$ cat config.mk
export PLATFORM = asap7
export DESIGN_NAME = game_frame_scheduler
export DESIGN_NICKNAME = d
export VERILOG_FILES = /design/src/rtl/game_state_pkg.sv /design/src/rtl/game_frame_scheduler_rise_detect.sv /design/src/rtl/game_frame_scheduler.sv
export SDC_FILE = /design/constraint.sdc
export NUM_CORES = 1
export LEC_CHECK = 0
export ABC_AREA = 1
export BUFFER_PORTS_ARGS = -buffer_cell BUFx3_ASAP7_75t_R
export CAP_MARGIN = 5
export CORE_ASPECT_RATIO = 1.2
export CORE_MARGIN = 1.2
export CORE_UTILIZATION = 59
export CORNER = BC
export CTS_BUF_LIST = BUFx8_ASAP7_75t_R
export CTS_CLUSTER_DIAMETER = 10
export DETAILED_ROUTE_END_ITERATION = 6
export GPL_TIMING_DRIVEN = 0
export HOLD_SLACK_MARGIN = 10.0
export PLACE_DENSITY = 0.85
export SKIP_CTS_REPAIR_TIMING = 1
export SLEW_MARGIN = 20
export SYNTH_ARGS = -nofsm -noshare
export SYNTH_HDL_FRONTEND = slang
export SYNTH_SLANG_ARGS = --single-unit
export TNS_END_PERCENT = 10
$ cat constraint.sdc
# times in ps, capacitances in fF
create_clock -name HSOSC_clk -period 659 [get_ports HSOSC_clk]
set_input_delay 131.8 -clock HSOSC_clk [delete_from_list [all_inputs] [get_ports HSOSC_clk]]
set_output_delay 131.8 -clock HSOSC_clk [all_outputs]
set_load 2 [all_outputs]
$ cat src/rtl/game_state_pkg.sv
// Shared frame geometry, frame type and scheduler state encoding
// for the game display path.
package game_state_pkg;

   localparam int ROWS = 10;
   localparam int COLS = 20;

   typedef struct packed {
      logic [ROWS-1:0][COLS-1:0] screen;
   } game_state_t;

   typedef enum logic [1:0] {
      ST_EMPTY   = 2'd0,
      ST_SHOWING = 2'd1,
      ST_PENDING = 2'd2
   } sched_state_t;

endpackage

$ cat src/rtl/game_frame_scheduler_rise_detect.sv
// Registered rising-edge detector; a level already high when reset
// releases must drop low before any edge is reported.
module rise_detect (
   input  logic clk,
   input  logic rst_n,
   input  logic din,
   output logic rise
);

   logic prev_q;
   logic armed_q;

   always_ff @(posedge clk or negedge rst_n) begin
      if (!rst_n) begin
         prev_q  <= 1'b0;
         armed_q <= 1'b0;
      end else begin
         prev_q <= din;
         if (!din)
            armed_q <= 1'b1;
      end
   end

   assign rise = din & ~prev_q & armed_q;

endmodule

$ cat src/rtl/game_frame_scheduler.sv
// Double-buffered frame scheduler between the game producer and the
// display refresh, with drop and stale reporting.
module game_frame_scheduler
   import game_state_pkg::*;
#(
   parameter int unsigned STALE_FRAMES = 120
) (
   input  logic              HSOSC_clk,
   input  logic              reset_n,
   input  logic              GAME_new_frame_ready,
   input  game_state_t       GAME_next_frame,
   input  logic              DISP_frame_start,
   input  logic [3:0]        DISP_row_addr,
   output logic [COLS-1:0]   DISP_row_data,
   output logic              DISP_frame_valid,
   output logic              SCHED_swap,
   output logic              SCHED_frame_dropped,
   output logic              SCHED_stale
);

   localparam int unsigned CW = $clog2(STALE_FRAMES + 1);
   localparam logic [CW-1:0] CMAX = CW'(STALE_FRAMES);
   localparam logic [3:0] ROW_LIM = 4'(ROWS);

   sched_state_t state_q, state_d;
   game_state_t front_q, front_d;
   game_state_t back_q, back_d;
   logic valid_d;
   logic swap_d, drop_d;
   logic [CW-1:0] cnt_q, cnt_d;
   logic [COLS-1:0] row_d;
   logic cap;

   rise_detect u_rise (
      .clk  (HSOSC_clk),
      .rst_n(reset_n),
      .din  (GAME_new_frame_ready),
      .rise (cap)
   );

   always_ff @(posedge HSOSC_clk or negedge reset_n) begin
      if (!reset_n) begin
         state_q             <= ST_EMPTY;
         front_q             <= '0;
         back_q              <= '0;
         DISP_frame_valid    <= 1'b0;
         SCHED_swap          <= 1'b0;
         SCHED_frame_dropped <= 1'b0;
         cnt_q               <= '0;
         DISP_row_data       <= '0;
      end else begin
         state_q             <= state_d;
         front_q             <= front_d;
         back_q              <= back_d;
         DISP_frame_valid    <= valid_d;
         SCHED_swap          <= swap_d;
         SCHED_frame_dropped <= drop_d;
         cnt_q               <= cnt_d;
         DISP_row_data       <= row_d;
      end
   end

   always_comb begin
      state_d = state_q;
      front_d = front_q;
      back_d  = back_q;
      valid_d = DISP_frame_valid;
      swap_d  = 1'b0;
      drop_d  = 1'b0;
      unique case (state_q)
         ST_EMPTY: begin
            if (cap) begin
               front_d = GAME_next_frame;
               valid_d = 1'b1;
               state_d = ST_SHOWING;
            end
         end
         ST_SHOWING: begin
            if (cap) begin
               back_d  = GAME_next_frame;
               state_d = ST_PENDING;
            end
         end
         ST_PENDING: begin
            // A coincident capture refills back right after the swap,
            // so nothing is lost and no drop is reported.
            if (DISP_frame_start) begin
               front_d = back_q;
               swap_d  = 1'b1;
               if (cap)
                  back_d = GAME_next_frame;
               else
                  state_d = ST_SHOWING;
            end else if (cap) begin
               back_d = GAME_next_frame;
               drop_d = 1'b1;
            end
         end
         default: state_d = ST_EMPTY;
      endcase
   end

   always_comb begin
      cnt_d = cnt_q;
      if (cap)
         cnt_d = '0;
      else if (DISP_frame_start && state_q != ST_EMPTY && cnt_q != CMAX)
         cnt_d = cnt_q + 1'b1;
   end

   // Read from the next front so a swap is visible on the following cycle.
   always_comb begin
      row_d = '0;
      if (valid_d && DISP_row_addr < ROW_LIM)
         row_d = front_d.screen[DISP_row_addr];
   end

   assign SCHED_stale = (cnt_q == CMAX);

endmodule

==> flow_summary.yaml, run 1 <==
status:
  outcome: "finished, violations left"
  violations: "max-slew violations"
sta:
  fin_worst_skew_ps: 5.01
  period_needed_ps: 310
  rsz0062_at_grt: "false"
  max_freq_mhz: 3230
  finalSetupTns_ps: 0
  setup_viol: 0
  period_share_pct: 47.0
  hold_viol_final: 0
  tightest_slew_ps: 454
  maxSlewViolCount: 76
  slew-limit-headroom_pct: -41.9
cells_and_area:
  nets: 3399
  diodes: 0
  drive_gt1_share_pct: 17.6
  fillers: 2923
  multi_input_area_um2: 165
  syn_to_final_growth_pct: 16.6
  register_area_um2: 165
  stdcell_area_um2: 415
worst_setup_path:
  cp.buffers_inverters: 2
  critPathMaxStageDelay_ps: 50
  crit_family: "flip-flops"
  worstPathCellList: "AND4x1 -> NAND3x1 -> INVx1 -> BUFx3"
  cp.required_ps: 527
  cp.arrival_ps: 178
  worstPathMaxFanout: 3
  path_class: "flop to primary output"
  crit_path_end_kind: "primary output"
  critPathSlowestCell: "DFFASRHQNx1"
  cp-start-kind: "flop"
clock_tree:
  cts_buffer_depth: 3
  clock-sinks: 434
  htreeDepth: 2
  cts_tree: "built"
  cts_buffers: 48
  clk_latency_ps: 69
  cts-root-buf: "BUFx8"
  clkTransAtPathRegs_ps: 12
synth:
  synth_top_area_share_pct: 46.2
  syn-cell-area_um2: 356
  synthArstFlopShare_pct: 100
  synth_cells: 2476
  seq_area_frac_synth_pct: 46.2
  synth_area_leader_cell: "DFFASRHQNx1"
  synth_flop_cell: "DFFASRHQNx1"
  yosysMostFrequentCell: "DFFASRHQNx1"
  synth_common_cells: "434 x DFFASRHQNx1, 352 x NOR2x1, 346 x AOI21x1"
  netlist-cell-type-count: 27
  ys_warn_count: 1
  synth-seq-cells: 434
  postSynthAreaPerCell_um2: 0.144
  ys_top_cells_by_area: "DFFASRHQNx1 46%, AOI21x1 11%, NOR2x1 8.7%"
global_route:
  grt_remaining_overflow: 0
  grt_max_degree: 146
  grt_pass1_wl_um: 13200
  grt_usage_pct: 14.4
  first_global_vias: 23400
die:
  initial_utilization_pct: 59.6
  num_rows: 99
  dieArea_um2: 727
  top_level_ports: 232
  chipHeight_um: 29.3
  die_x_um: 24.8
  core_area_um2: 598
routing:
  viasPerCell: 7.41
  firstDrtPassIters: 6
  drt_wl_total_um: 8780
  wl_m2_um: 2660
  via_count: 25300
  wl_per_cell_um: 2.57
  drc: 0
  detail-route-antenna-nets: 0
  drtIter0Drc: 666
  wl_m4_um: 1240
  wl_m3_um: 4510
run:
  drv_cap: 0
power_and_ir_drop:
  ir_worst_vdd_uv: 2890
  p_per_area_nw_per_um2: 11300
  power_leakage_uw: 0.203
placement:
  placed_cell_area_um2: 402
  globalplace.congestion: 0.626
  place_hpwl_um: 6790
  numPortBuffers: 227
hold_path:
  hold_path_class: "flop to flop"
-- power by group --
| group | internal, µW | total [µW] | switching (µW) |
|---|---|---|---|
| registers | 1620 | 1870 | 255 |
| logic | 817 | 1990 | 1180 |
| clock network | 448 | 804 | 356 |
-- cell families (layout without fill, tap and decap cells) --
group,Yosys count,count (layout),share of synthesized area [%]
flops,434,434,46.2
simple gates,839,839,23.4
other cells,1,434,0.0123
xor+xnor,3,3,0.135
compound gates,755,755,22.9
buf+inv,444,756,7.30
-- registers in the layout, summed over array words and instances, names as in the netlist --
| name | flops |
|---|---|
| front_q | 200 |
| cnt_q | 7 |
| u_rise.armed_q | 1 |
| u_rise.prev_q | 1 |
| DISP_frame_valid | 1 |
| SCHED_swap | 1 |
| SCHED_frame_dropped | 1 |
| back_q | 200 |
| state_q | 2 |
| DISP_row_data | 20 |
-- per-stage QoR --
step                      hold WS, ps  cells  utilization, %  setup slack (ps)  power (µW)
after detailed placement         45.5   3337            67.3               295        3850
after global placement           45.2   3334            67.0               121        3820
after floorplan                  38.6   2909               -               349        3530
after global routing             47.6   3419            69.4               341        4800
final                            47.2   3419            69.4               349        4670
after CTS                        45.9   3417            69.3               344        4650
-- placed cells by master, fill, tap and decap left out, types with 22 or more instances in the layout --
cell         instances
BUFx8               65
TIEHIx1            434
OA21x2              41
BUFx2              116
AO21x1             224
NOR2x1             352
INVx1              285
OAI21x1            122
NAND3x1            128
BUFx3              257
AND3x1              56
AOI21x1            346
AND2x2              23
DFFASRHQNx1        434
NAND2x1            252
OR2x2               22
-- final timing paths --
path,slack (ps),cells after the start,to,from
max,349,4,SCHED_stale,cnt_q[1]$_DFFE_PN0P_
min,47,1,DISP_frame_valid$_DFF_PN0_,DISP_frame_valid$_DFF_PN0_
max reg2reg,363,10,DISP_row_data[16]$_DFF_PN0_,state_q[0]$_DFFE_PN0P_
min reg2reg,47,1,DISP_frame_valid$_DFF_PN0_,DISP_frame_valid$_DFF_PN0_
max in group asynchronous,359,5,back_q[7]$_DFFE_PN0P_,reset_n
min in group asynchronous,66,1,back_q[136]$_DFFE_PN0P_,reset_n
-- final cells by class --
type / count / share of cell area (%)
repair buffers: 232 / 5.35
clock buffers: 65 / 2.74
plain buffers: 168 / 3.34
flip-flops and latches: 434 / 39.7
tie cells: 434 / 4.58
inverters: 276 / 2.92
multi-input cells: 1597 / 39.9
well taps: 198 / 1.39
clock inverters: 15 / 0.179
-- routing by layer --
layer,share of wire (%),GRT usage [%]
M7,0,0
M6,0.10,0
M5,4.1,3.85
M4,14,3.68
M3,51,30.6
M2,30,32.5
No activity file was read; power rests on OpenSTA's default activity.
==> run 2: changes to the inputs <==
Settings changed: CORE_UTILIZATION 59 to 56, PLACE_DENSITY 0.85 to 0.84.
Clock period 659 ps to 255 ps, I/O delays scaled along.
==> run 2 against run 1 <==
The flow finishes with violations (negative setup slack). Core utilization up 1.9 points. Global-route usage down 0.61 points. Routed wire length increased by 7.8%. Sequential cell count did not move. Total power rose to 2.6 times the previous value. Worst setup slack lost 360 ps. Clock skew fell by 0.39 ps. Clock-buffer cell count down 4. Clock power grew to 2.5 times the previous value. Sequential share of layout area shrank 2.8 points. First-iteration DRC count decreased by 13%. Combinational power increased to 2.7 times the previous value. Critical path type is now flop to flop.
==> flow_summary.yaml, run 2 (same netlist as run 1, synthesis figures left out) <==
cells_and_area:
  final_common_cell: "BUFx2"
  nets: 3803
  syn_to_final_growth_pct: 25.5
  final_cells: 3833
  drive_gt1_share_pct: 26.7
  diodes: 0
  stdcell_area_um2: 446
  reg_top3: "back_q (200), front_q (200), DISP_row_data (20)"
  layout_common_cells: "466 x BUFx2, 434 x DFFASRHQNx1, 434 x TIEHIx1"
global_route:
  first_global_vias: 23500
  grt_remaining_overflow: 0
  grt_max_degree: 131
  grt_usage_pct: 13.8
  grt_pass1_wl_um: 13300
routing:
  drtIter0Drc: 578
  detail-route-antenna-nets: 0
  viasPerCell: 7.23
  drt_wl_total_um: 9460
  wl_m2_um: 2740
  via_count: 27700
  wl_m3_um: 4930
  firstDrtPassIters: 4
  drc: 0
  wl_m4_um: 1440
  wl_per_cell_um: 2.47
clock_tree:
  cts_tree: "built"
  htreeDepth: 2
  clock-sinks: 434
  cts_buffers: 49
  clkTransAtPathRegs_ps: 14
  cts_buffer_depth: 3
  cts-root-buf: "BUFx8"
  clk_latency_ps: 68
power_and_ir_drop:
  ir_worst_vdd_uv: 8080
  p_per_area_nw_per_um2: 27600
  p_total_uw: 12300
  power_leakage_uw: 0.226
sta:
  period_share_pct: 106
  slew-limit-headroom_pct: 11.7
  period_needed_ps: 270
  holdWs_ps: 12.5
  max_freq_mhz: 3700
  hold_viol_final: 0
  setup_viol: 20
  setup_slack_ps: -15.5
  tightest_slew_ps: 282
  fin_worst_skew_ps: 4.62
  rsz0062_at_grt: "true"
  maxSlewViolCount: 0
hold_path:
  min_from: "GAME_next_frame[113]"
  worst_hold_path.num_cells: 4
  hold_end: "front_q[113]$_DFF_PN0_"
  hold_path_class: "input port to flop"
worst_setup_path:
  worstPathMaxFanout: 10
  cp.required_ps: 306
  crit_path_end_kind: "flop"
  reg2regPathDepth: 11
  cp.arrival_ps: 322
  r2r-end: "DISP_row_data[13]$_DFF_PN0_"
  r2r_start: "state_q[0]$_DFFE_PN0P_"
  cp-start-kind: "flop"
  path_class: "flop to flop"
  reg2reg_slack_ps: -15
status:
  violations: "negative setup slack"
  outcome: "finished, violations left"
placement:
  globalplace.congestion: 0.628
  numPortBuffers: 227
  placed_cell_area_um2: 402
  placed_cells: 3342
  place_hpwl_um: 6920
die:
  num_rows: 101
  initial_utilization_pct: 56.9
  die_x_um: 25.4
  top_level_ports: 232
  dieArea_um2: 763
  core_area_um2: 626
  chipHeight_um: 30.0
run:
  drv_cap: 0
## run 2: changes by cell type in the layout (fill, tap and decap cells not counted), moves of 2 or more
cell,delta
NAND2x1,-2
BUFx6f,+15
NAND2x2,+2
BUFx3,+34
BUFx8,-4
BUFx2,+350
BUFx24,-4
BUFx16f,+3
INVx1,+10
BUFx12f,+6
## run 2: layer usage
layer,up-vias,share of wire [%],global-route usage (%)
M6,0,0.042,0
M4,261,15,3.39
M7,-,0,0
M3,2532,52,29.7
M1,9785,-,-
M5,2,3.7,3.51
M2,15100,29,31.0
## run 2: critical path, cell delays in order, from the launching register on
cell         delay (ps)
DFFASRHQNx1          58
NAND2x2              24
INVx2                16
NAND2x2              15
BUFx6f               22
BUFx6f               21
NAND3x1              13
AOI21x1              14
OAI21x1              11
AOI21x1              18
OAI21x1              16
AOI21x1              14
## run 2: through the flow
step	utilization [%]	setup slack, ps	setup TNS, ps
finish	71.3	-15.5	-183
global route	71.3	-19.7	-293
CTS	66.2	-33.6	-538
detailed placement	64.3	-32.2	-1109
global placement	64.0	-189	-73151
floorplan	-	17.3	0
## run 2: final cells by class
cell class              instances  area, µm²
fillers                      2772        179
clock inverters                26       1.21
multi-input cells            1597        166
repair buffers                636       51.6
clock buffers                  61       10.7
tie cells                     434       19.0
plain buffers                 167       15.8
inverters                     276       12.1
flip-flops and latches        434        165
well taps                     202       5.89
## run 2: power by group
part / leakage (µW) / switching [µW] / internal [µW]
combinational: 0.167 / 3140 / 2300
sequential: 0.0493 / 665 / 4190
clock: 0.00979 / 926 / 1100
total: 0.226 / 4730 / 7580
## run 2: how the worst max path moves through the flow
stage	start	to	slack [ps]	depth (start not counted)
global route	state_q[0]$_DFFE_PN0P_	DISP_row_data[15]$_DFF_PN0_	-20	11
finish	state_q[0]$_DFFE_PN0P_	DISP_row_data[13]$_DFF_PN0_	-15	11
detailed placement	state_q[0]$_DFFE_PN0P_	DISP_row_data[11]$_DFF_PN0_	-32	10
floorplan	state_q[0]$_DFFE_PN0P_	DISP_row_data[19]$_DFF_PN0_	17	11
global placement	reset_n	cnt_q[2]$_DFFE_PN0P_	-189	1
CTS	state_q[0]$_DFFE_PN0P_	DISP_row_data[11]$_DFF_PN0_	-34	10
==> run 3: changes to the inputs <==
Settings changed: ABC_AREA 1 to not set, PLACE_DENSITY 0.84 to 0.85.
==> run 3 against run 2 <==
The run still ends with negative setup slack unresolved. Routed wire length is 8.8% higher. Global-route usage is 1.7 points higher. Synthesized area fell by 8.6%. Die area decreased by 7.8%.
==> flow_summary.yaml, run 3 <==
power_and_ir_drop:
  p_switching_uw: 4510
  power_leakage_uw: 0.202
  swShare_pct: 36.2
  p_per_area_nw_per_um2: 29600
  combPwrFrac_pct: 43.3
  pwr-share-clk_pct: 16.5
  intPower_uw: 7940
  ir_worst_vdd_uv: 15400
  p_total_uw: 12400
  seqPwrFrac_pct: 40.2
synth:
  synth_cells: 2133
  synth_common_cells: "434 x DFFASRHQNx1, 282 x INVx1, 245 x NOR2x1"
  ys_top_cells_by_area: "DFFASRHQNx1 51%, NOR2x1 6.6%, AO21x1 6.3%"
  synth_top_area_share_pct: 50.6
  synth_flop_cell: "DFFASRHQNx1"
  ys_warn_count: 1
  netlist-cell-type-count: 41
  seq_area_frac_synth_pct: 50.6
  synth-seq-cells: 434
  yosysMostFrequentCell: "DFFASRHQNx1"
  syn-cell-area_um2: 325
  synthArstFlopShare_pct: 100
  postSynthAreaPerCell_um2: 0.153
  synth_area_leader_cell: "DFFASRHQNx1"
sta:
  fin_worst_skew_ps: 5.04
  tightest_slew_ps: 303
  rsz0062_at_grt: "true"
  period_share_pct: 108
  setup_slack_ps: -19.7
  period_needed_ps: 275
  hold_viol_final: 0
  slew-limit-headroom_pct: 5.36
  finalSetupTns_ps: -287
  maxSlewViolCount: 0
  max_freq_mhz: 3640
  setup_viol: 21
cells_and_area:
  nets: 3494
  diodes: 0
  layout_common_cells: "539 x BUFx2, 434 x DFFASRHQNx1, 434 x TIEHIx1"
  drive_gt1_share_pct: 34.2
  reg_top3: "back_q (200), front_q (200), DISP_row_data (20)"
  syn_to_final_growth_pct: 29.0
  final_common_cell: "BUFx2"
worst_setup_path:
  crit_path_end_kind: "flop"
  cp.arrival_ps: 327
  worstPathMaxFanout: 10
  reg2reg_slack_ps: -20
  cp.required_ps: 308
  cp-start-kind: "flop"
  path_class: "flop to flop"
die:
  dieArea_um2: 703
  chipHeight_um: 28.8
  core_area_um2: 574
  top_level_ports: 232
  num_rows: 97
  die_x_um: 24.4
  initial_utilization_pct: 56.7
clock_tree:
  cts_buffer_depth: 3
  clkTransAtPathRegs_ps: 12
  clock-sinks: 434
  cts-root-buf: "BUFx8"
  cts_buffers: 49
  cts_tree: "built"
  clk_latency_ps: 70
  htreeDepth: 2
run:
  drv_cap: 0
global_route:
  grt_usage_pct: 15.5
  grt_max_degree: 129
  grt_remaining_overflow: 0
  grt_pass1_wl_um: 13500
  first_global_vias: 22900
status:
  violations: "negative setup slack"
  outcome: "finished, violations left"
routing:
  drtIter0Drc: 1115
  via_count: 28300
  drt_wl_total_um: 10300
  detail-route-antenna-nets: 0
  firstDrtPassIters: 5
  viasPerCell: 8.06
  drc: 0
  wl_per_cell_um: 2.93
hold_path:
  hold_path_class: "input port to flop"
placement:
  numPortBuffers: 228
  globalplace.congestion: 0.644
  place_hpwl_um: 6980
-- run 3: changes by cell type after synthesis, sizes merged, moves of 23 or more --
cell   delta
AOI21   -307
NAND2   -179
NAND3   -129
NOR2    -108
OAI21   -107
OR3      +87
AO32     +80
AO221    +76
AOI22    +51
AND5     +28
OA31     +28
AO33     +26
BUF      +24
OA211    +23
-- run 3: final cells by class --
cell class                 instances  area, µm²
multi-input combinational       1222        133
fill                            2371        154
timing repair buffer             669       54.9
clock buffer                      62       10.8
buffer                           192       18.1
inverter                         284       12.5
tap                              194       5.66
clock inverter                    23       1.09
tie                              434       19.0
sequential                       434        165
-- run 3: kinds of logic after synthesis --
family	after synthesis	synth area share, %
buffers and inverters	476	8.52
and+or+nand+nor	551	15.4
xor gates and xnor gates	3	0.148
DFF	434	50.6
other	1	0.0134
AOI/OAI and AO/OA	668	25.3
-- run 3: final timing paths --
check / end / start / cells after the start
max in group asynchronous: back_q[58]$_DFFE_PN0P_ / reset_n / 8
min in group asynchronous: front_q[79]$_DFF_PN0_ / reset_n / 4
min reg2reg: front_q[108]$_DFF_PN0_ / front_q[108]$_DFF_PN0_ / 1
min: back_q[21]$_DFFE_PN0P_ / GAME_next_frame[21] / 3
max reg2reg: DISP_row_data[14]$_DFF_PN0_ / u_rise.armed_q$_DFFE_PN0N_ / 9
max: DISP_row_data[14]$_DFF_PN0_ / u_rise.armed_q$_DFFE_PN0N_ / 9
-- run 3: critical path: stages, from the launching register on --
cell         delay (ps)
DFFASRHQNx1          51
INVx1                18
AND4x2               32
BUFx6f               17
BUFx6f               20
BUFx3                21
AO32x1               24
OA21x2               19
AO211x2              20
AO32x1               22
-- run 3: power groups by stage --
stage / Sequential (µW) / Combinational (µW) / Clock, µW
2_1_floorplan: 4930 / 4090 / 0
3_3_place_gp: 5040 / 4810 / 0
3_5_place_dp: 5020 / 4910 / 0
4_1_cts: 4980 / 4950 / 2030
5_1_grt: 5050 / 5510 / 2110
6_report: 5000 / 5390 / 2050
-- run 3: stage by stage --
stage / worst slack (ps) / cells / utilization (%) / hold slack [ps] / area, µm²
finish: -19.7 / 3514 / 73.1 / 11.4 / 420
CTS: -32.3 / 3076 / 66.8 / -17.4 / 383
global placement: -192 / 2988 / 64.4 / 37.2 / 370
floorplan: 14.4 / 2566 / - / 34.1 / 344
global route: -19.7 / 3514 / 73.1 / 9.94 / 420
detailed placement: -42.0 / 2991 / 64.7 / 37.8 / 371
-- run 3: metal layers --
metal / share of wire (%) / track usage (%) / vias up / wire, µm
M4: 19 / 5.94 / 457 / 2000
M6: 0.087 / 0 / 4 / 9
M5: 5.0 / 5.06 / 13 / 510
M7: 0.068 / 0 / - / 7
M1: - / - / 9332 / -
M3: 50 / 32.2 / 3609 / 5190
M2: 25 / 33.3 / 14900 / 2570
